==> config.mk <==
export PLATFORM = ihp-sg13g2
export DESIGN_NAME = wb_port_arbiter_flat
export DESIGN_NICKNAME = d
export VERILOG_FILES = /design/src/rtl/wb_arb_pkg.sv /design/src/rtl/wb_port_arbiter_if.sv /design/src/rtl/wb_arb_fifo.sv /design/src/rtl/wb_port_arbiter.sv /design/src/flat_wrapper.sv
export SDC_FILE = /design/constraint.sdc
export NUM_CORES = 1
export LEC_CHECK = 0
export ABC_AREA = 1
export BUFFER_PORTS_ARGS = -buffer_cell sg13g2_buf_2
export CELL_PAD_IN_SITES_DETAIL_PLACEMENT = 1
export CELL_PAD_IN_SITES_GLOBAL_PLACEMENT = 1
export CORE_ASPECT_RATIO = 1.5
export CORE_MARGIN = 20
export CORE_UTILIZATION = 40
export DETAILED_ROUTE_END_ITERATION = 12
export GPL_TIMING_DRIVEN = 0
export PLACE_DENSITY_LB_ADDON = 0.1
export SYNTH_ARGS = -nofsm -noshare
export SYNTH_HDL_FRONTEND = slang
export SYNTH_HIERARCHICAL = 1
export SYNTH_SLANG_ARGS = --single-unit
==> constraint.sdc <==
create_clock -name clk -period 3.9 [get_ports clk]
set_input_delay 0.195 -clock clk [delete_from_list [all_inputs] [get_ports clk]]
set_output_delay 0.195 -clock clk [all_outputs]
set_load 0.01 [all_outputs]
==> src/rtl/wb_arb_pkg.sv <==
// Shared types and widths for the writeback port arbiter: the queued LLU
// result record and the arbiter FSM state encoding.
package wb_arb_pkg;

    localparam int XLEN   = 32;
    localparam int REG_AW = 5;

    typedef struct packed {
        logic [REG_AW-1:0] rd;
        logic [XLEN-1:0]   data;
    } wb_req_t;

    typedef enum logic [1:0] {
        EMPTY,
        QUEUED,
        FORCE
    } wb_arb_state_t;

endpackage

==> src/rtl/wb_port_arbiter_if.sv <==
// Bus bundle around the writeback port arbiter: pipeline W stage, LLU
// handshake, register-file write port, stall request and decode lookup.
interface wb_port_arbiter_if;
    import wb_arb_pkg::*;

    logic              RegWriteW;
    logic [REG_AW-1:0] RdW;
    logic [XLEN-1:0]   ResultW;

    logic              lu_valid;
    logic [REG_AW-1:0] lu_rd;
    logic [XLEN-1:0]   lu_data;
    logic              lu_ready;

    logic              rf_we;
    logic [REG_AW-1:0] rf_addr;
    logic [XLEN-1:0]   rf_wdata;

    logic              stall_req;

    logic [REG_AW-1:0] rs1D;
    logic [REG_AW-1:0] rs2D;
    logic [REG_AW-1:0] rdD;
    logic              pending_hit;

    modport slave (
        input  RegWriteW, RdW, ResultW,
        input  lu_valid, lu_rd, lu_data,
        output lu_ready,
        output rf_we, rf_addr, rf_wdata,
        output stall_req,
        input  rs1D, rs2D, rdD,
        output pending_hit
    );

    modport master (
        output RegWriteW, RdW, ResultW,
        output lu_valid, lu_rd, lu_data,
        input  lu_ready,
        input  rf_we, rf_addr, rf_wdata,
        input  stall_req,
        output rs1D, rs2D, rdD,
        input  pending_hit
    );

endinterface

==> src/rtl/wb_arb_fifo.sv <==
// DEPTH-entry synchronous FIFO of LLU results with occupancy and a per-entry
// destination-register match vector for three lookup addresses.
module wb_arb_fifo
    import wb_arb_pkg::*;
#(
    parameter int DEPTH = 4
) (
    input  logic                       clk,
    input  logic                       reset,
    input  logic                       push,
    input  wb_req_t                    din,
    input  logic                       pop,
    output wb_req_t                    head,
    output logic                       full,
    output logic                       empty,
    output logic [$clog2(DEPTH):0]     occ,
    input  logic [2:0][REG_AW-1:0]     qaddr,
    output logic [2:0][DEPTH-1:0]      qmatch
);

    localparam int AW = $clog2(DEPTH);
    localparam int OW = AW + 1;

    wb_req_t        mem [DEPTH];
    logic [AW:0]    wptr_q;
    logic [AW:0]    rptr_q;
    logic [AW-1:0]  off [DEPTH];
    logic [DEPTH-1:0] ent_vld;

    // Pointers carry one extra wrap bit so full and empty stay distinguishable.
    assign occ   = wptr_q - rptr_q;
    assign full  = (occ == OW'(DEPTH));
    assign empty = (occ == '0);
    assign head  = mem[rptr_q[AW-1:0]];

    always_ff @(posedge clk) begin
        if (reset) begin
            wptr_q <= '0;
            rptr_q <= '0;
        end else begin
            if (push) wptr_q <= wptr_q + 1'b1;
            if (pop)  rptr_q <= rptr_q + 1'b1;
        end
    end

    always_ff @(posedge clk) begin
        if (push) mem[wptr_q[AW-1:0]] <= din;
    end

    // An entry is live when its distance from the read pointer is below occupancy.
    always_comb begin
        ent_vld = '0;
        for (int i = 0; i < DEPTH; i++) begin
            off[i]     = AW'(i) - rptr_q[AW-1:0];
            ent_vld[i] = ({1'b0, off[i]} < occ);
        end
    end

    always_comb begin
        qmatch = '0;
        for (int k = 0; k < 3; k++) begin
            for (int i = 0; i < DEPTH; i++) begin
                qmatch[k][i] = ent_vld[i] && (qaddr[k] != '0) && (mem[i].rd == qaddr[k]);
            end
        end
    end

endmodule

==> src/rtl/wb_port_arbiter.sv <==
// Shares the register-file write port between the pipeline W stage and queued
// LLU results. Define WBARB_STATS_EN to add stall/occupancy statistics outputs.
module wb_port_arbiter
    import wb_arb_pkg::*;
#(
    parameter int DEPTH        = 4,
    parameter int STARVE_LIMIT = 8
) (
    input  logic                   clk,
    input  logic                   reset,
    wb_port_arbiter_if.slave       bus
`ifdef WBARB_STATS_EN
    ,
    output logic [31:0]            stat_stall_cycles,
    output logic [$clog2(DEPTH):0] stat_max_occ
`endif
);

    localparam int OW = $clog2(DEPTH) + 1;
    localparam int CW = $clog2(STARVE_LIMIT + 1);

    wb_arb_state_t          state_q;
    wb_arb_state_t          state_d;
    logic [CW-1:0]          cnt_q;
    logic [CW-1:0]          cnt_d;

    logic                   full;
    logic                   empty;
    logic [OW-1:0]          occ;
    logic [OW-1:0]          occ_next;
    wb_req_t                head;
    wb_req_t                din;

    logic                   pipe_wr;
    logic                   xfer;
    logic                   push;
    logic                   pop;
    logic                   lu_hit;
    logic [2:0][REG_AW-1:0] qaddr;
    logic [2:0][DEPTH-1:0]  qmatch;

    // Every externally visible output is forced quiet while reset is held.
    assign bus.lu_ready = !reset && !full;
    assign xfer         = bus.lu_valid && bus.lu_ready;
    assign push         = xfer && (bus.lu_rd != '0);
    assign pipe_wr      = !reset && bus.RegWriteW && (bus.RdW != '0);
    assign pop          = !reset && !pipe_wr && !empty;
    assign occ_next     = occ + OW'(push) - OW'(pop);
    assign din          = wb_req_t'{rd: bus.lu_rd, data: bus.lu_data};

    wb_arb_fifo #(
        .DEPTH (DEPTH)
    ) u_fifo (
        .clk    (clk),
        .reset  (reset),
        .push   (push),
        .din    (din),
        .pop    (pop),
        .head   (head),
        .full   (full),
        .empty  (empty),
        .occ    (occ),
        .qaddr  (qaddr),
        .qmatch (qmatch)
    );

    always_comb begin
        bus.rf_we    = 1'b0;
        bus.rf_addr  = '0;
        bus.rf_wdata = '0;
        if (pipe_wr) begin
            bus.rf_we    = 1'b1;
            bus.rf_addr  = bus.RdW;
            bus.rf_wdata = bus.ResultW;
        end else if (pop) begin
            bus.rf_we    = 1'b1;
            bus.rf_addr  = head.rd;
            bus.rf_wdata = head.data;
        end
    end

    always_ff @(posedge clk) begin
        if (reset) begin
            state_q <= EMPTY;
            cnt_q   <= '0;
        end else begin
            state_q <= state_d;
            cnt_q   <= cnt_d;
        end
    end

    always_comb begin
        state_d = state_q;
        cnt_d   = cnt_q;
        unique case (state_q)
            EMPTY: begin
                if (push) begin
                    state_d = QUEUED;
                    cnt_d   = '0;
                end
            end
            QUEUED: begin
                if (occ_next == '0) begin
                    state_d = EMPTY;
                    cnt_d   = '0;
                end else if (pop) begin
                    cnt_d = '0;
                end else begin
                    cnt_d = cnt_q + 1'b1;
                    if (cnt_d >= CW'(STARVE_LIMIT - 1)) state_d = FORCE;
                end
            end
            FORCE: begin
                // Any pop, including one in the first FORCE cycle, ends the stall.
                if (pop) begin
                    cnt_d   = '0;
                    state_d = (occ_next == '0) ? EMPTY : QUEUED;
                end
            end
            default: begin
                state_d = EMPTY;
                cnt_d   = '0;
            end
        endcase
    end

    assign bus.stall_req = !reset && (state_q == FORCE);

    assign qaddr = {bus.rdD, bus.rs2D, bus.rs1D};

    // The result still on the LLU bus is in flight and must be covered too.
    always_comb begin
        lu_hit = 1'b0;
        for (int k = 0; k < 3; k++) begin
            if (bus.lu_valid && (qaddr[k] != '0) && (qaddr[k] == bus.lu_rd)) lu_hit = 1'b1;
        end
    end

    assign bus.pending_hit = !reset && (lu_hit || (|qmatch));

`ifdef WBARB_STATS_EN
    always_ff @(posedge clk) begin
        if (reset) begin
            stat_stall_cycles <= '0;
            stat_max_occ      <= '0;
        end else begin
            if (bus.stall_req && (stat_stall_cycles != '1))
                stat_stall_cycles <= stat_stall_cycles + 1'b1;
            if (occ > stat_max_occ)
                stat_max_occ <= occ;
        end
    end
`endif

endmodule

==> src/flat_wrapper.sv <==
// flat-port wrapper written by rule: the top's interface ports become plain ports
module wb_port_arbiter_flat import wb_arb_pkg::*;
#(
    parameter int DEPTH        = 4,
    parameter int STARVE_LIMIT = 8
)
  (clk, reset, bus_RegWriteW, bus_RdW, bus_ResultW, bus_lu_valid, bus_lu_rd, bus_lu_data, bus_lu_ready, bus_rf_we, bus_rf_addr, bus_rf_wdata, bus_stall_req, bus_rs1D, bus_rs2D, bus_rdD, bus_pending_hit);
  wb_port_arbiter_if bus_i ();
  input  logic clk;
  input  logic reset;
  input wire logic [$bits(bus_i.RegWriteW)-1:0] bus_RegWriteW;
  input wire logic [$bits(bus_i.RdW)-1:0] bus_RdW;
  input wire logic [$bits(bus_i.ResultW)-1:0] bus_ResultW;
  input wire logic [$bits(bus_i.lu_valid)-1:0] bus_lu_valid;
  input wire logic [$bits(bus_i.lu_rd)-1:0] bus_lu_rd;
  input wire logic [$bits(bus_i.lu_data)-1:0] bus_lu_data;
  output wire logic [$bits(bus_i.lu_ready)-1:0] bus_lu_ready;
  output wire logic [$bits(bus_i.rf_we)-1:0] bus_rf_we;
  output wire logic [$bits(bus_i.rf_addr)-1:0] bus_rf_addr;
  output wire logic [$bits(bus_i.rf_wdata)-1:0] bus_rf_wdata;
  output wire logic [$bits(bus_i.stall_req)-1:0] bus_stall_req;
  input wire logic [$bits(bus_i.rs1D)-1:0] bus_rs1D;
  input wire logic [$bits(bus_i.rs2D)-1:0] bus_rs2D;
  input wire logic [$bits(bus_i.rdD)-1:0] bus_rdD;
  output wire logic [$bits(bus_i.pending_hit)-1:0] bus_pending_hit;
  assign bus_i.RegWriteW = bus_RegWriteW;
  assign bus_i.RdW = bus_RdW;
  assign bus_i.ResultW = bus_ResultW;
  assign bus_i.lu_valid = bus_lu_valid;
  assign bus_i.lu_rd = bus_lu_rd;
  assign bus_i.lu_data = bus_lu_data;
  assign bus_lu_ready = bus_i.lu_ready;
  assign bus_rf_we = bus_i.rf_we;
  assign bus_rf_addr = bus_i.rf_addr;
  assign bus_rf_wdata = bus_i.rf_wdata;
  assign bus_stall_req = bus_i.stall_req;
  assign bus_i.rs1D = bus_rs1D;
  assign bus_i.rs2D = bus_rs2D;
  assign bus_i.rdD = bus_rdD;
  assign bus_pending_hit = bus_i.pending_hit;
  wb_port_arbiter #(.DEPTH(DEPTH), .STARVE_LIMIT(STARVE_LIMIT)) u_core (.clk(clk), .reset(reset), .bus(bus_i));
endmodule
==> flow_summary_export.csv, run 1 <==
group,metric,value,unit
run_status,status,"complete, but fails checks",
run_status,violations,"fanout limit",
layout,drive_gt1_frac,0.161,
die,core.rowCount,66,
setup_path,slowest_stage,"buf_1",
timing,drv_fanout,1,
synthesis,synth_warnings,5,
clock_tree,cts_tree,"built",
setup_path,worst-setup-path-type,"flop to primary output",
synthesis,synthCells,1184,
timing,hold-worst-slack,0.0378,ns
layout,n_antenna_cell,0,
clock_tree,postCtsHoldBufs,0,
timing,finalClockSkew,0.00846,ns
clock_tree,htree_num_levels,5,
die,die_area,61100,sq um
timing,setup_viol,0,
route,drt-pass1-iter-count,4,
setup_path,required,3.70,ns
setup_path,regToRegSetupSlack,1.35,ns
synthesis,netlist_area,17000,sq um
synthesis,synth_area_leaders,"dfrbpq_1, nand2_1, o21ai_1",
global_routing,grt_max_degree,17,
layout,fillers,3036,
clock_tree,cts-resized-gates,0,
synthesis,ys_types,34,
synthesis,synthXorXnorAreaFrac,0.0656,
timing,rsz0062_at_grt,"false",
die,placeableCoreArea,41900,sq um
timing,layout_setup_ws,0.970,ns
setup_path,crit_end,"bus_rf_wdata[25]",
synthesis,synth_comb_area_leader,"simple AND/OR/NAND/NOR gates",
placement,dp_slack,1.32,ns
layout,fin_cells,1593,
timing,maxSlewHeadroom,0.865,
synthesis,ys_seq_area_frac,0.466,
setup_path,r2r_cells,18,
timing,tightest_slew,0.339,ns
timing,drv_slew,0,
synthesis,synth_compound_area_frac,0.178,
timing,finalSetupTns,0,ns
setup_path,r2r_start,"u_core/u_fifo/wptr_q[1]$_SDFFE_PP0P_",
setup_path,cp.arrival,2.74,ns
die,initial_core_util,0.407,
setup_path,worst-path-stages,18,
layout,areaGrowthSynthToFinish,25.5,%
placement,dp.cells,1542,
timing,max_freq,0.341,GHz
clock_tree,clkTransAtPathRegs,0.03,ns
setup_path,crit_path_frequent_cell,"buf_1",
pwr,vdd_ir_drop_max,5.57,mV
global_routing,first_global_vias,9510,
synthesis,synth_top_cell_area_share,0.466,
route,vias,9086,
setup_path,crit_chain,"buf_16 > inv_16 > nor2_2 > a21oi_2 > xnor2_1 > inv_1 > nor2b_1 > nor2_1 > nand2_2 > buf_8 > buf_1 > inv_1 > buf_1 > buf_1 > buf_1 > nand2_1 > o21ai_1 > buf_2",
placement,gp_congestion,0.515,
synthesis,synthMuxAreaShare,0,
clock_tree,cts_buffers,49,
setup_path,crit_path_end_kind,"primary output",
global_routing,grt_pass1_wl,70.9,mm
route,wl_per_cell,30.0,um
timing,finalCriticalPeriod,2.93,ns
clock_tree,clock_path_buffers,3,
clock_tree,clockRootBuffer,"buf_8",
die,die_y,293,um
global_routing,grt_usage,0.105,
route,wl,47.7,mm
synthesis,syn_area_per_cell,14.4,sq um
min_path,min_path_type,"input pin to flop",
global_routing,antenna_found_initial,0,
timing,timing_hold_violations_final,0,
setup_path,crit_family,"buffers and inverters",
synthesis,synth_simple_gate_area_frac,0.188,
clock_tree,cts.sinks,162,
die,die_x,209,um
placement,port_buffers,132,
setup_path,critPathLaunchType,"flop",
placement,dpl.hpwl,37.7,mm
flow_run,maxCapViolations,0,
pwr,power_leakage,1250,nW
setup_path,crit_path_start,"u_core/u_fifo/wptr_q[1]$_SDFFE_PP0P_",
clock_tree,cts_setup_buffers,0,
layout,nNetsFinal,1686,
pwr,p_per_area,265,nW/um^2
timing,min_period_over_period,0.751,
route,drt_iter0_drc,547,
clock_tree,clk_latency,0.38,ns
setup_path,worst-path-buf-inv,10,
synthesis,ys_seq_elements,162,
route,drc,0,
die,tapCellCount,0,
synthesis,yosys.area.top_type,"dfrbpq_1",
setup_path,r2r-end,"u_core/u_fifo/mem[3][15]$_DFFE_PP_",
route,antenna_left,0,
setup_path,cp_max_fo,8,
die,ios,134,
setup_path,critPathMaxStageDelay,0.27,ns
route,viasPerCell,5.70,
global_routing,grt_overflow,0,
## state kept, by name (all words and copies together) (netlist names), named ones only
register	cells
u_core/cnt_q	4
u_core/u_fifo/wptr_q	3
u_core/u_fifo/rptr_q	3
u_core/u_fifo/mem	148
u_core/state_q	2
## metal layers
layer,wire [um],vias to the layer above,share of wire,GRT usage
Metal1,-,4640,-,-
Metal2,26800,4239,0.56,0.281
Metal3,19100,207,0.40,0.150
Metal4,1900,0,0.040,0.00302
Metal5,0,-,0,0
## cell families (layout without fill, tap and decap cells)
group	count (synthesis)	in the layout
AOI/OAI and AO/OA	326	326
xor gates and xnor gates	77	77
buffers and inverters	205	454
DFF	162	162
other	2	162
and+or+nand+nor	412	412
## cell usage in the layout (no fill, tap or decap), types with 5 or more instances in the layout
| cell type | netlist | routed |
|---|---|---|
| xor2_1 | 38 | 38 |
| nand2b_1 | 9 | 9 |
| nand3_1 | 12 | 12 |
| nor4_1 | 7 | 7 |
| nand2_1 | 262 | 262 |
| tiehi | 2 | 162 |
| inv_1 | 96 | 98 |
| o21ai_1 | 155 | 155 |
| buf_2 | 25 | 157 |
| buf_16 | 1 | 17 |
| nor3_1 | 20 | 20 |
| nand4_1 | 5 | 5 |
| a22oi_1 | 38 | 38 |
| dfrbpq_1 | 162 | 162 |
| nor2_1 | 68 | 68 |
| a21oi_1 | 130 | 130 |
| nor2_2 | 5 | 5 |
| nand2_2 | 6 | 6 |
| buf_1 | 47 | 113 |
| nor2b_1 | 7 | 7 |
| buf_8 | 8 | 41 |
| buf_4 | 24 | 24 |
| xnor2_1 | 39 | 39 |
## stage by stage
step	power, mW	util	cell area [sq um]
finish	5.66	0.511	21400
global route	5.89	0.511	21400
CTS	5.67	0.511	21400
detailed placement	3.88	0.474	19900
global placement	3.80	0.463	19400
floorplan	3.52	-	18200
## Yosys cell counts
cell	count
nor2_1	68
nor2b_2	1
inv_2	3
buf_1	47
o21ai_1	155
or3_1	1
dfrbpq_1	162
buf_8	8
nand3b_1	1
nand2_1	262
nand3_1	12
buf_16	1
and2_1	3
nor3_2	1
nor3_1	20
tiehi	2
inv_16	1
and3_1	2
nor2b_1	7
a221oi_1	2
nor2_2	5
nor4_1	7
xor2_1	38
xnor2_1	39
buf_4	24
nand2b_1	9
inv_1	96
a21oi_2	1
buf_2	25
or2_1	2
a21oi_1	130
a22oi_1	38
nand4_1	5
nand2_2	6
## worst min-delay path by stage
| stage | from | end | depth (start not counted) |
|---|---|---|---|
| after floorplan | u_core/u_fifo/mem[2][10]$_DFFE_PP_ | u_core/u_fifo/mem[2][10]$_DFFE_PP_ | 2 |
| after global placement | u_core/u_fifo/mem[2][3]$_DFFE_PP_ | u_core/u_fifo/mem[2][3]$_DFFE_PP_ | 2 |
| after detailed placement | u_core/u_fifo/mem[0][7]$_DFFE_PP_ | u_core/u_fifo/mem[0][7]$_DFFE_PP_ | 2 |
| after CTS | bus_lu_data[10] | u_core/u_fifo/mem[3][10]$_DFFE_PP_ | 3 |
| after global routing | reset | u_core/cnt_q[2]$_SDFFE_PP0P_ | 4 |
| final | reset | u_core/cnt_q[2]$_SDFFE_PP0P_ | 4 |
## final cells by class
class	instances	area (sq um)	share of cell area
Buffer	105	1150	0.0538
Clock buffer	49	1500	0.0703
Clock inverter	2	10.9	0.000509
Inverter	100	579	0.0270
Multi-Input combinational cell	815	7370	0.344
Sequential cell	162	7940	0.371
Tie cell	162	1180	0.0549
Timing Repair Buffer	198	1680	0.0783
## tightest hold or removal path, stage by stage
cell and delay [ns]:
buf_8 0.05, inv_1 0.06, nand2_1 0.05, a21oi_1 0.03
## power by group
part	switching, mW	total [mW]	internal (mW)
combinational	0.603	0.997	0.394
sequential	0.113	2.87	2.76
clock	0.574	1.79	1.22
total	1.29	5.66	4.37
Note: power is estimated with default switching activity, not from simulation.
==> inputs of run 2 (changes only) <==
Clock period 3.9 ns to 2.6 ns, I/O delays scaled along.
==> run 2 against run 1 <==
Effect of this change: the run still ends with fanout limit unresolved; cell area grew 2.2%; final cell count grew 1.6%; clock skew shrank 0.0013 ns; global-route usage grew 0.067 points; critical path depth is the same; sequential power grew 50%; flip-flop and latch count is the same; highest routed layer unchanged.
==> flow_summary_export.csv, run 2 (synthesized netlist as in run 1, its figures left out) <==
group,metric,value,unit
run_status,status,"complete, but fails checks",
run_status,violations,"fanout limit",
flow_run,maxCapViolations,0,
route,topRoutingLayerUsed,"Metal4",
clock_tree,clk_latency,0.38,ns
die,die_x,209,um
die,die_area,61100,sq um
clock_tree,cts.sinks,162,
route,wirelength_metal2,27.3,mm
layout,layout_common_cells,"nand2_1, dfrbpq_1, tiehi",
layout,n_antenna_cell,0,
route,drt_iter0_drc,517,
timing,rsz0062_at_grt,"false",
timing,setup_viol,0,
placement,dpl.hpwl,37.7,mm
layout,layout_commonest_cell,"nand2_1",
global_routing,grt_max_degree,17,
timing,maxSlewHeadroom,0.888,
setup_path,cp_max_fo,8,
die,core.rowCount,66,
die,placeableCoreArea,41900,sq um
die,initial_core_util,0.407,
route,drt-pass1-iter-count,4,
pwr,pwr-share-clk,0.315,
clock_tree,cts_buffers,49,
timing,hold-worst-slack,0.0157,ns
clock_tree,cts_tree,"built",
pwr,p_per_area,390,nW/um^2
min_path,min_path_type,"input pin to flop",
timing,drv_slew,0,
route,antenna_left,0,
clock_tree,clockRootBuffer,"buf_8",
die,tapCellCount,0,
timing,min_period_over_period,0.905,
pwr,swShare,0.227,
route,dr_wl_metal4,1.69,mm
global_routing,first_global_vias,9611,
global_routing,grt_overflow,0,
pwr,vdd_ir_drop_max,8.33,mV
route,wl,48.1,mm
die,die_y,293,um
clock_tree,htree_num_levels,5,
die,ios,134,
setup_path,worst-setup-path-type,"flop to flop",
pwr,power_frac_seq,0.506,
layout,largest_register_ffs,148,
pwr,comb_power_share,0.179,
global_routing,grt_pass1_wl,71.5,mm
setup_path,cp.arrival,2.59,ns
layout,areaGrowthSynthToFinish,28.3,%
route,viasPerCell,5.69,
layout,nNetsFinal,1712,
timing,max_freq,0.425,GHz
clock_tree,clock_path_buffers,3,
global_routing,grt_usage,0.106,
timing,tightest_slew,0.280,ns
timing,timing_hold_violations_final,0,
setup_path,crit_path_end_kind,"flop",
clock_tree,clkTransAtPathRegs,0.03,ns
timing,finalSetupTns,0,ns
pwr,power.switching,1.94,mW
route,drc,0,
route,vias,9218,
global_routing,antenna_found_initial,0,
timing,drv_fanout,1,
clock_tree,cts_setup_buffers,0,
layout,drive_gt1_frac,0.164,
pwr,power_leakage,1220,nW
pwr,p_int,6.59,mW
placement,gp_congestion,0.515,
timing,finalClockSkew,0.00719,ns
setup_path,required,2.84,ns
setup_path,critPathLaunchType,"flop",
route,wl_per_cell,29.7,um
placement,port_buffers,132,
timing,finalCriticalPeriod,2.35,ns
route,wl_metal3,19.0,mm
[run 2: cell types whose count changed in the layout (fill, tap and decap cells not counted), moves of 2 or more]
cell,change
buf_2,+4
dlygate4sd3_1,+27
buf_4,+2
buf_1,-7
[run 2: final timing paths]
check	from	to	slack (ns)	cells after the start
worst max register to register	u_core/u_fifo/wptr_q[1]$_SDFFE_PP0P_	u_core/u_fifo/mem[3][15]$_DFFE_PP_	0.25	18
worst min register to register	u_core/u_fifo/mem[1][8]$_DFFE_PP_	u_core/u_fifo/mem[1][8]$_DFFE_PP_	0.29	2
worst min-delay path	bus_lu_data[25]	u_core/u_fifo/mem[3][25]$_DFFE_PP_	0.02	3
worst max-delay path	u_core/u_fifo/wptr_q[1]$_SDFFE_PP0P_	u_core/u_fifo/mem[3][15]$_DFFE_PP_	0.25	18
[run 2: routing by layer]
metal / global-route usage / vias up
Metal3: 0.150 / 202
Metal2: 0.282 / 4325
Metal4: 0.00453 / 0
Metal1: - / 4691
Metal5: 0 / -
[run 2: worst max-delay path: stages (launching register included)]
cell	delay (ns)
dfrbpq_1	0.20
buf_16	0.10
inv_16	0.03
nand2_2	0.06
a21oi_2	0.08
xnor2_1	0.14
buf_8	0.11
nor2b_1	0.04
nor2_2	0.06
nand2_1	0.09
nor2_2	0.15
nand2_1	0.11
nor2_1	0.10
buf_2	0.16
buf_8	0.10
buf_2	0.18
buf_8	0.13
buf_1	0.24
a21oi_1	0.14
[run 2: layout make-up]
cell class	instances	area, sq um
fillers	3012	20000
flip-flops and latches	162	7940
multi-input cells	815	7370
repair buffers	224	2120
clock buffers	49	1500
tie cells	162	1180
plain buffers	105	1160
inverters	100	584
clock inverters	2	10.9
[run 2: through the flow]
| step | setup slack, ns | cell area, sq um | std cells | total power [mW] | utilization |
|---|---|---|---|---|---|
| 5_1_grt | 0.0553 | 21900 | 1619 | 8.86 | 0.522 |
| 4_1_cts | 0.00207 | 21800 | 1619 | 8.54 | 0.521 |
| 2_1_floorplan | 0.945 | 18200 | 1344 | 5.27 | - |
| 3_3_place_gp | 0.473 | 19400 | 1476 | 5.70 | 0.463 |
| 3_5_place_dp | 0.0273 | 19900 | 1542 | 5.82 | 0.474 |
| 6_report | 0.248 | 21900 | 1619 | 8.52 | 0.522 |
[run 2: timing repair]
action	4_1_cts	5_1_grt
resized for setup	6	5
setup endpoints to repair	32	46
hold buffers	27	0
hold endpoints to repair	93	0
[run 2: power groups by stage]
stage	sequential, mW	clock (mW)	combinational, mW
2_1_floorplan	4.29	0	0.988
3_3_place_gp	4.32	0	1.38
3_5_place_dp	4.34	0	1.48
4_1_cts	4.31	2.71	1.52
5_1_grt	4.34	2.81	1.71
6_report	4.31	2.69	1.52
==> inputs of run 3 (changes only) <==
Settings changed: CORE_ASPECT_RATIO 1.5 to 0.75, CORE_MARGIN 20 to 24.
==> run 3 against run 2 <==
Effect of this change: the run still ends with fanout limit unresolved; via count fell by 5.1%; total power decreased by 0.18%; first-iteration DRC count decreased by 33%; final cell count up 0.12%; clock skew about the same; non-clock buffer count grew 2; worst setup slack worse by 0.039 ns; critical path depth decreased by 1; clock power hardly changed; maximum frequency fell by 1.6%; wire length down 4.0%; flip-flop and latch count did not move; largest cell class unchanged.
==> flow_summary_export.csv, run 3 (synthesized netlist as in run 1, its figures left out) <==
group,metric,value,unit
pwr,p_int,6.59,mW
clock_tree,cts.sinks,162,
layout,drive_gt1_frac,0.163,
setup_path,r2r_cells,18,
pwr,power_leakage,1190,nW
timing,drv_slew,0,
setup_path,critPathLaunchType,"flop",
layout,layout_common_cells,"nand2_1, dfrbpq_1, tiehi",
route,wl,46.1,mm
setup_path,worst-setup-path-type,"flop to primary output",
timing,rsz0062_at_grt,"false",
clock_tree,clk_latency,0.38,ns
timing,finalClockSkew,0.00690,ns
timing,setup_viol,0,
global_routing,grt_usage,0.0933,
global_routing,antenna_found_initial,0,
clock_tree,cts_setup_buffers,0,
timing,finalCriticalPeriod,2.39,ns
setup_path,cp_max_fo,8,
die,tapCellCount,0,
flow_run,maxCapViolations,0,
global_routing,grt_overflow,0,
setup_path,regToRegSetupSlack,0.22,ns
global_routing,grt_max_degree,17,
placement,dpl.hpwl,36.6,mm
run_status,violations,"fanout limit",
pwr,pwr-share-clk,0.317,
timing,finalSetupTns,0,ns
die,die_y,227,um
route,dr_wl_metal4,536,um
clock_tree,cts_tree,"built",
global_routing,first_global_vias,9567,
min_path,hold_path.startpoint,"bus_lu_data[0]",
clock_tree,htree_num_levels,5,
die,ios,134,
pwr,p_per_area,389,nW/um^2
timing,maxSlewHeadroom,0.877,
die,placeableCoreArea,41400,sq um
setup_path,required,2.47,ns
timing,tightest_slew,0.310,ns
pwr,p_total,8.51,mW
setup_path,r2r_start,"u_core/u_fifo/wptr_q[1]$_SDFFE_PP0P_",
route,drt_iter0_drc,346,
route,drt-pass1-iter-count,6,
timing,drv_fanout,1,
die,core.rowCount,46,
die,die_x,286,um
route,wl_metal3,21.5,mm
layout,areaGrowthSynthToFinish,28.4,%
layout,nNetsFinal,1714,
clock_tree,clockRootBuffer,"buf_8",
timing,timing_hold_violations_final,0,
placement,gp_congestion,0.476,
pwr,vdd_ir_drop_max,11.6,mV
route,antenna_left,0,
layout,n_antenna_cell,0,
route,wirelength_metal2,24.1,mm
placement,port_buffers,132,
die,die_area,64900,sq um
die,initial_core_util,0.412,
setup_path,cp.arrival,2.26,ns
setup_path,crit_path_end_kind,"primary output",
min_path,min_path_type,"input pin to flop",
run_status,status,"complete, but fails checks",
route,drc,0,
setup_path,r2r-end,"u_core/u_fifo/mem[3][30]$_DFFE_PP_",
pwr,swShare,0.226,
global_routing,grt_pass1_wl,69.4,mm
clock_tree,cts_buffers,49,
min_path,hold_end,"u_core/u_fifo/mem[3][0]$_DFFE_PP_",
pwr,comb_power_share,0.177,
pwr,power_frac_seq,0.507,
clock_tree,clkTransAtPathRegs,0.03,ns
pwr,power.switching,1.92,mW
clock_tree,clock_path_buffers,3,
layout,layout_commonest_cell,"nand2_1",
route,wl_per_cell,28.5,um
layout,largest_register_ffs,148,
route,vias,8749,
timing,max_freq,0.418,GHz
timing,min_period_over_period,0.920,
route,viasPerCell,5.40,
min_path,hold-path-cell-count,3,
[run 3: power by group through the flow]
| stage | combinational (mW) | sequential, mW | clock (mW) |
|---|---|---|---|
| after CTS | 1.50 | 4.31 | 2.71 |
| final | 1.50 | 4.31 | 2.70 |
| after global routing | 1.69 | 4.35 | 2.83 |
| after detailed placement | 1.47 | 4.33 | 0 |
| after global placement | 1.38 | 4.32 | 0 |
| after floorplan | 0.988 | 4.29 | 0 |
[run 3: layout make-up]
type | instances | area [sq um]
buffer | 105 | 1160
clock inverter | 2 | 10.9
fill | 2933 | 19500
timing repair buffer | 226 | 2160
sequential | 162 | 7940
multi-input combinational | 815 | 7370
tie | 162 | 1180
inverter | 100 | 581
clock buffer | 49 | 1500
[run 3: routing by layer]
| layer | share of wire | vias to the layer above | track usage |
|---|---|---|---|
| Metal1 | - | 4687 | - |
| Metal2 | 0.52 | 3988 | 0.216 |
| Metal3 | 0.47 | 74 | 0.161 |
| Metal4 | 0.012 | 0 | 0.00105 |
| Metal5 | 0 | - | 0 |
[run 3: worst max-delay path: stages, from the launching register on]
cell and delay, ns:
dfrbpq_1 0.21, buf_16 0.10, inv_16 0.03, nor2_2 0.08, a21oi_2 0.05, xnor2_1 0.13
inv_1 0.08, nor2b_1 0.04, nor2_1 0.10, nand2_2 0.11, buf_8 0.10, buf_2 0.14
inv_2 0.12, buf_4 0.16, buf_4 0.14, nand2_1 0.13, o21ai_1 0.07, buf_2 0.11
[run 3: worst max-delay path by stage]
stage          depth (start not counted)                            endpoint                            startpoint
3_5_place_dp                          18  u_core/u_fifo/mem[3][30]$_DFFE_PP_  u_core/u_fifo/wptr_q[1]$_SDFFE_PP0P_
4_1_cts                               17                    bus_rf_wdata[25]  u_core/u_fifo/wptr_q[1]$_SDFFE_PP0P_
5_1_grt                               17  u_core/u_fifo/mem[2][10]$_DFFE_PP_  u_core/u_fifo/wptr_q[1]$_SDFFE_PP0P_
2_1_floorplan                         17      u_core/state_q[1]$_SDFFE_PP0P_  u_core/u_fifo/wptr_q[1]$_SDFFE_PP0P_
3_3_place_gp                          15                    bus_rf_wdata[25]  u_core/u_fifo/wptr_q[1]$_SDFFE_PP0P_
6_report                              17                    bus_rf_wdata[25]  u_core/u_fifo/wptr_q[1]$_SDFFE_PP0P_
[run 3: timing repair]
item / 4_1_cts / 5_1_grt
pin swaps: 0 / 0
endpoints found under the setup margin: 18 / 48
gates cloned: 0 / 0
hold buffers: 29 / 0
gates resized for setup: 3 / 6
hold endpoints to repair: 91 / 0
[run 3: stage by stage]
stage                     hold slack [ns]  cell area, sq um  utilization  setup slack, ns  std cells
after floorplan                     0.252             18200            -            0.945       1344
after global placement              0.265             19400        0.469            0.538       1476
after detailed placement            0.281             19900        0.480           0.0474       1542
after CTS                        0.000318             21900        0.528         0.000105       1621
after global routing             0.000295             21900        0.529          0.00756       1621
final                              0.0154             21900        0.529            0.209       1621
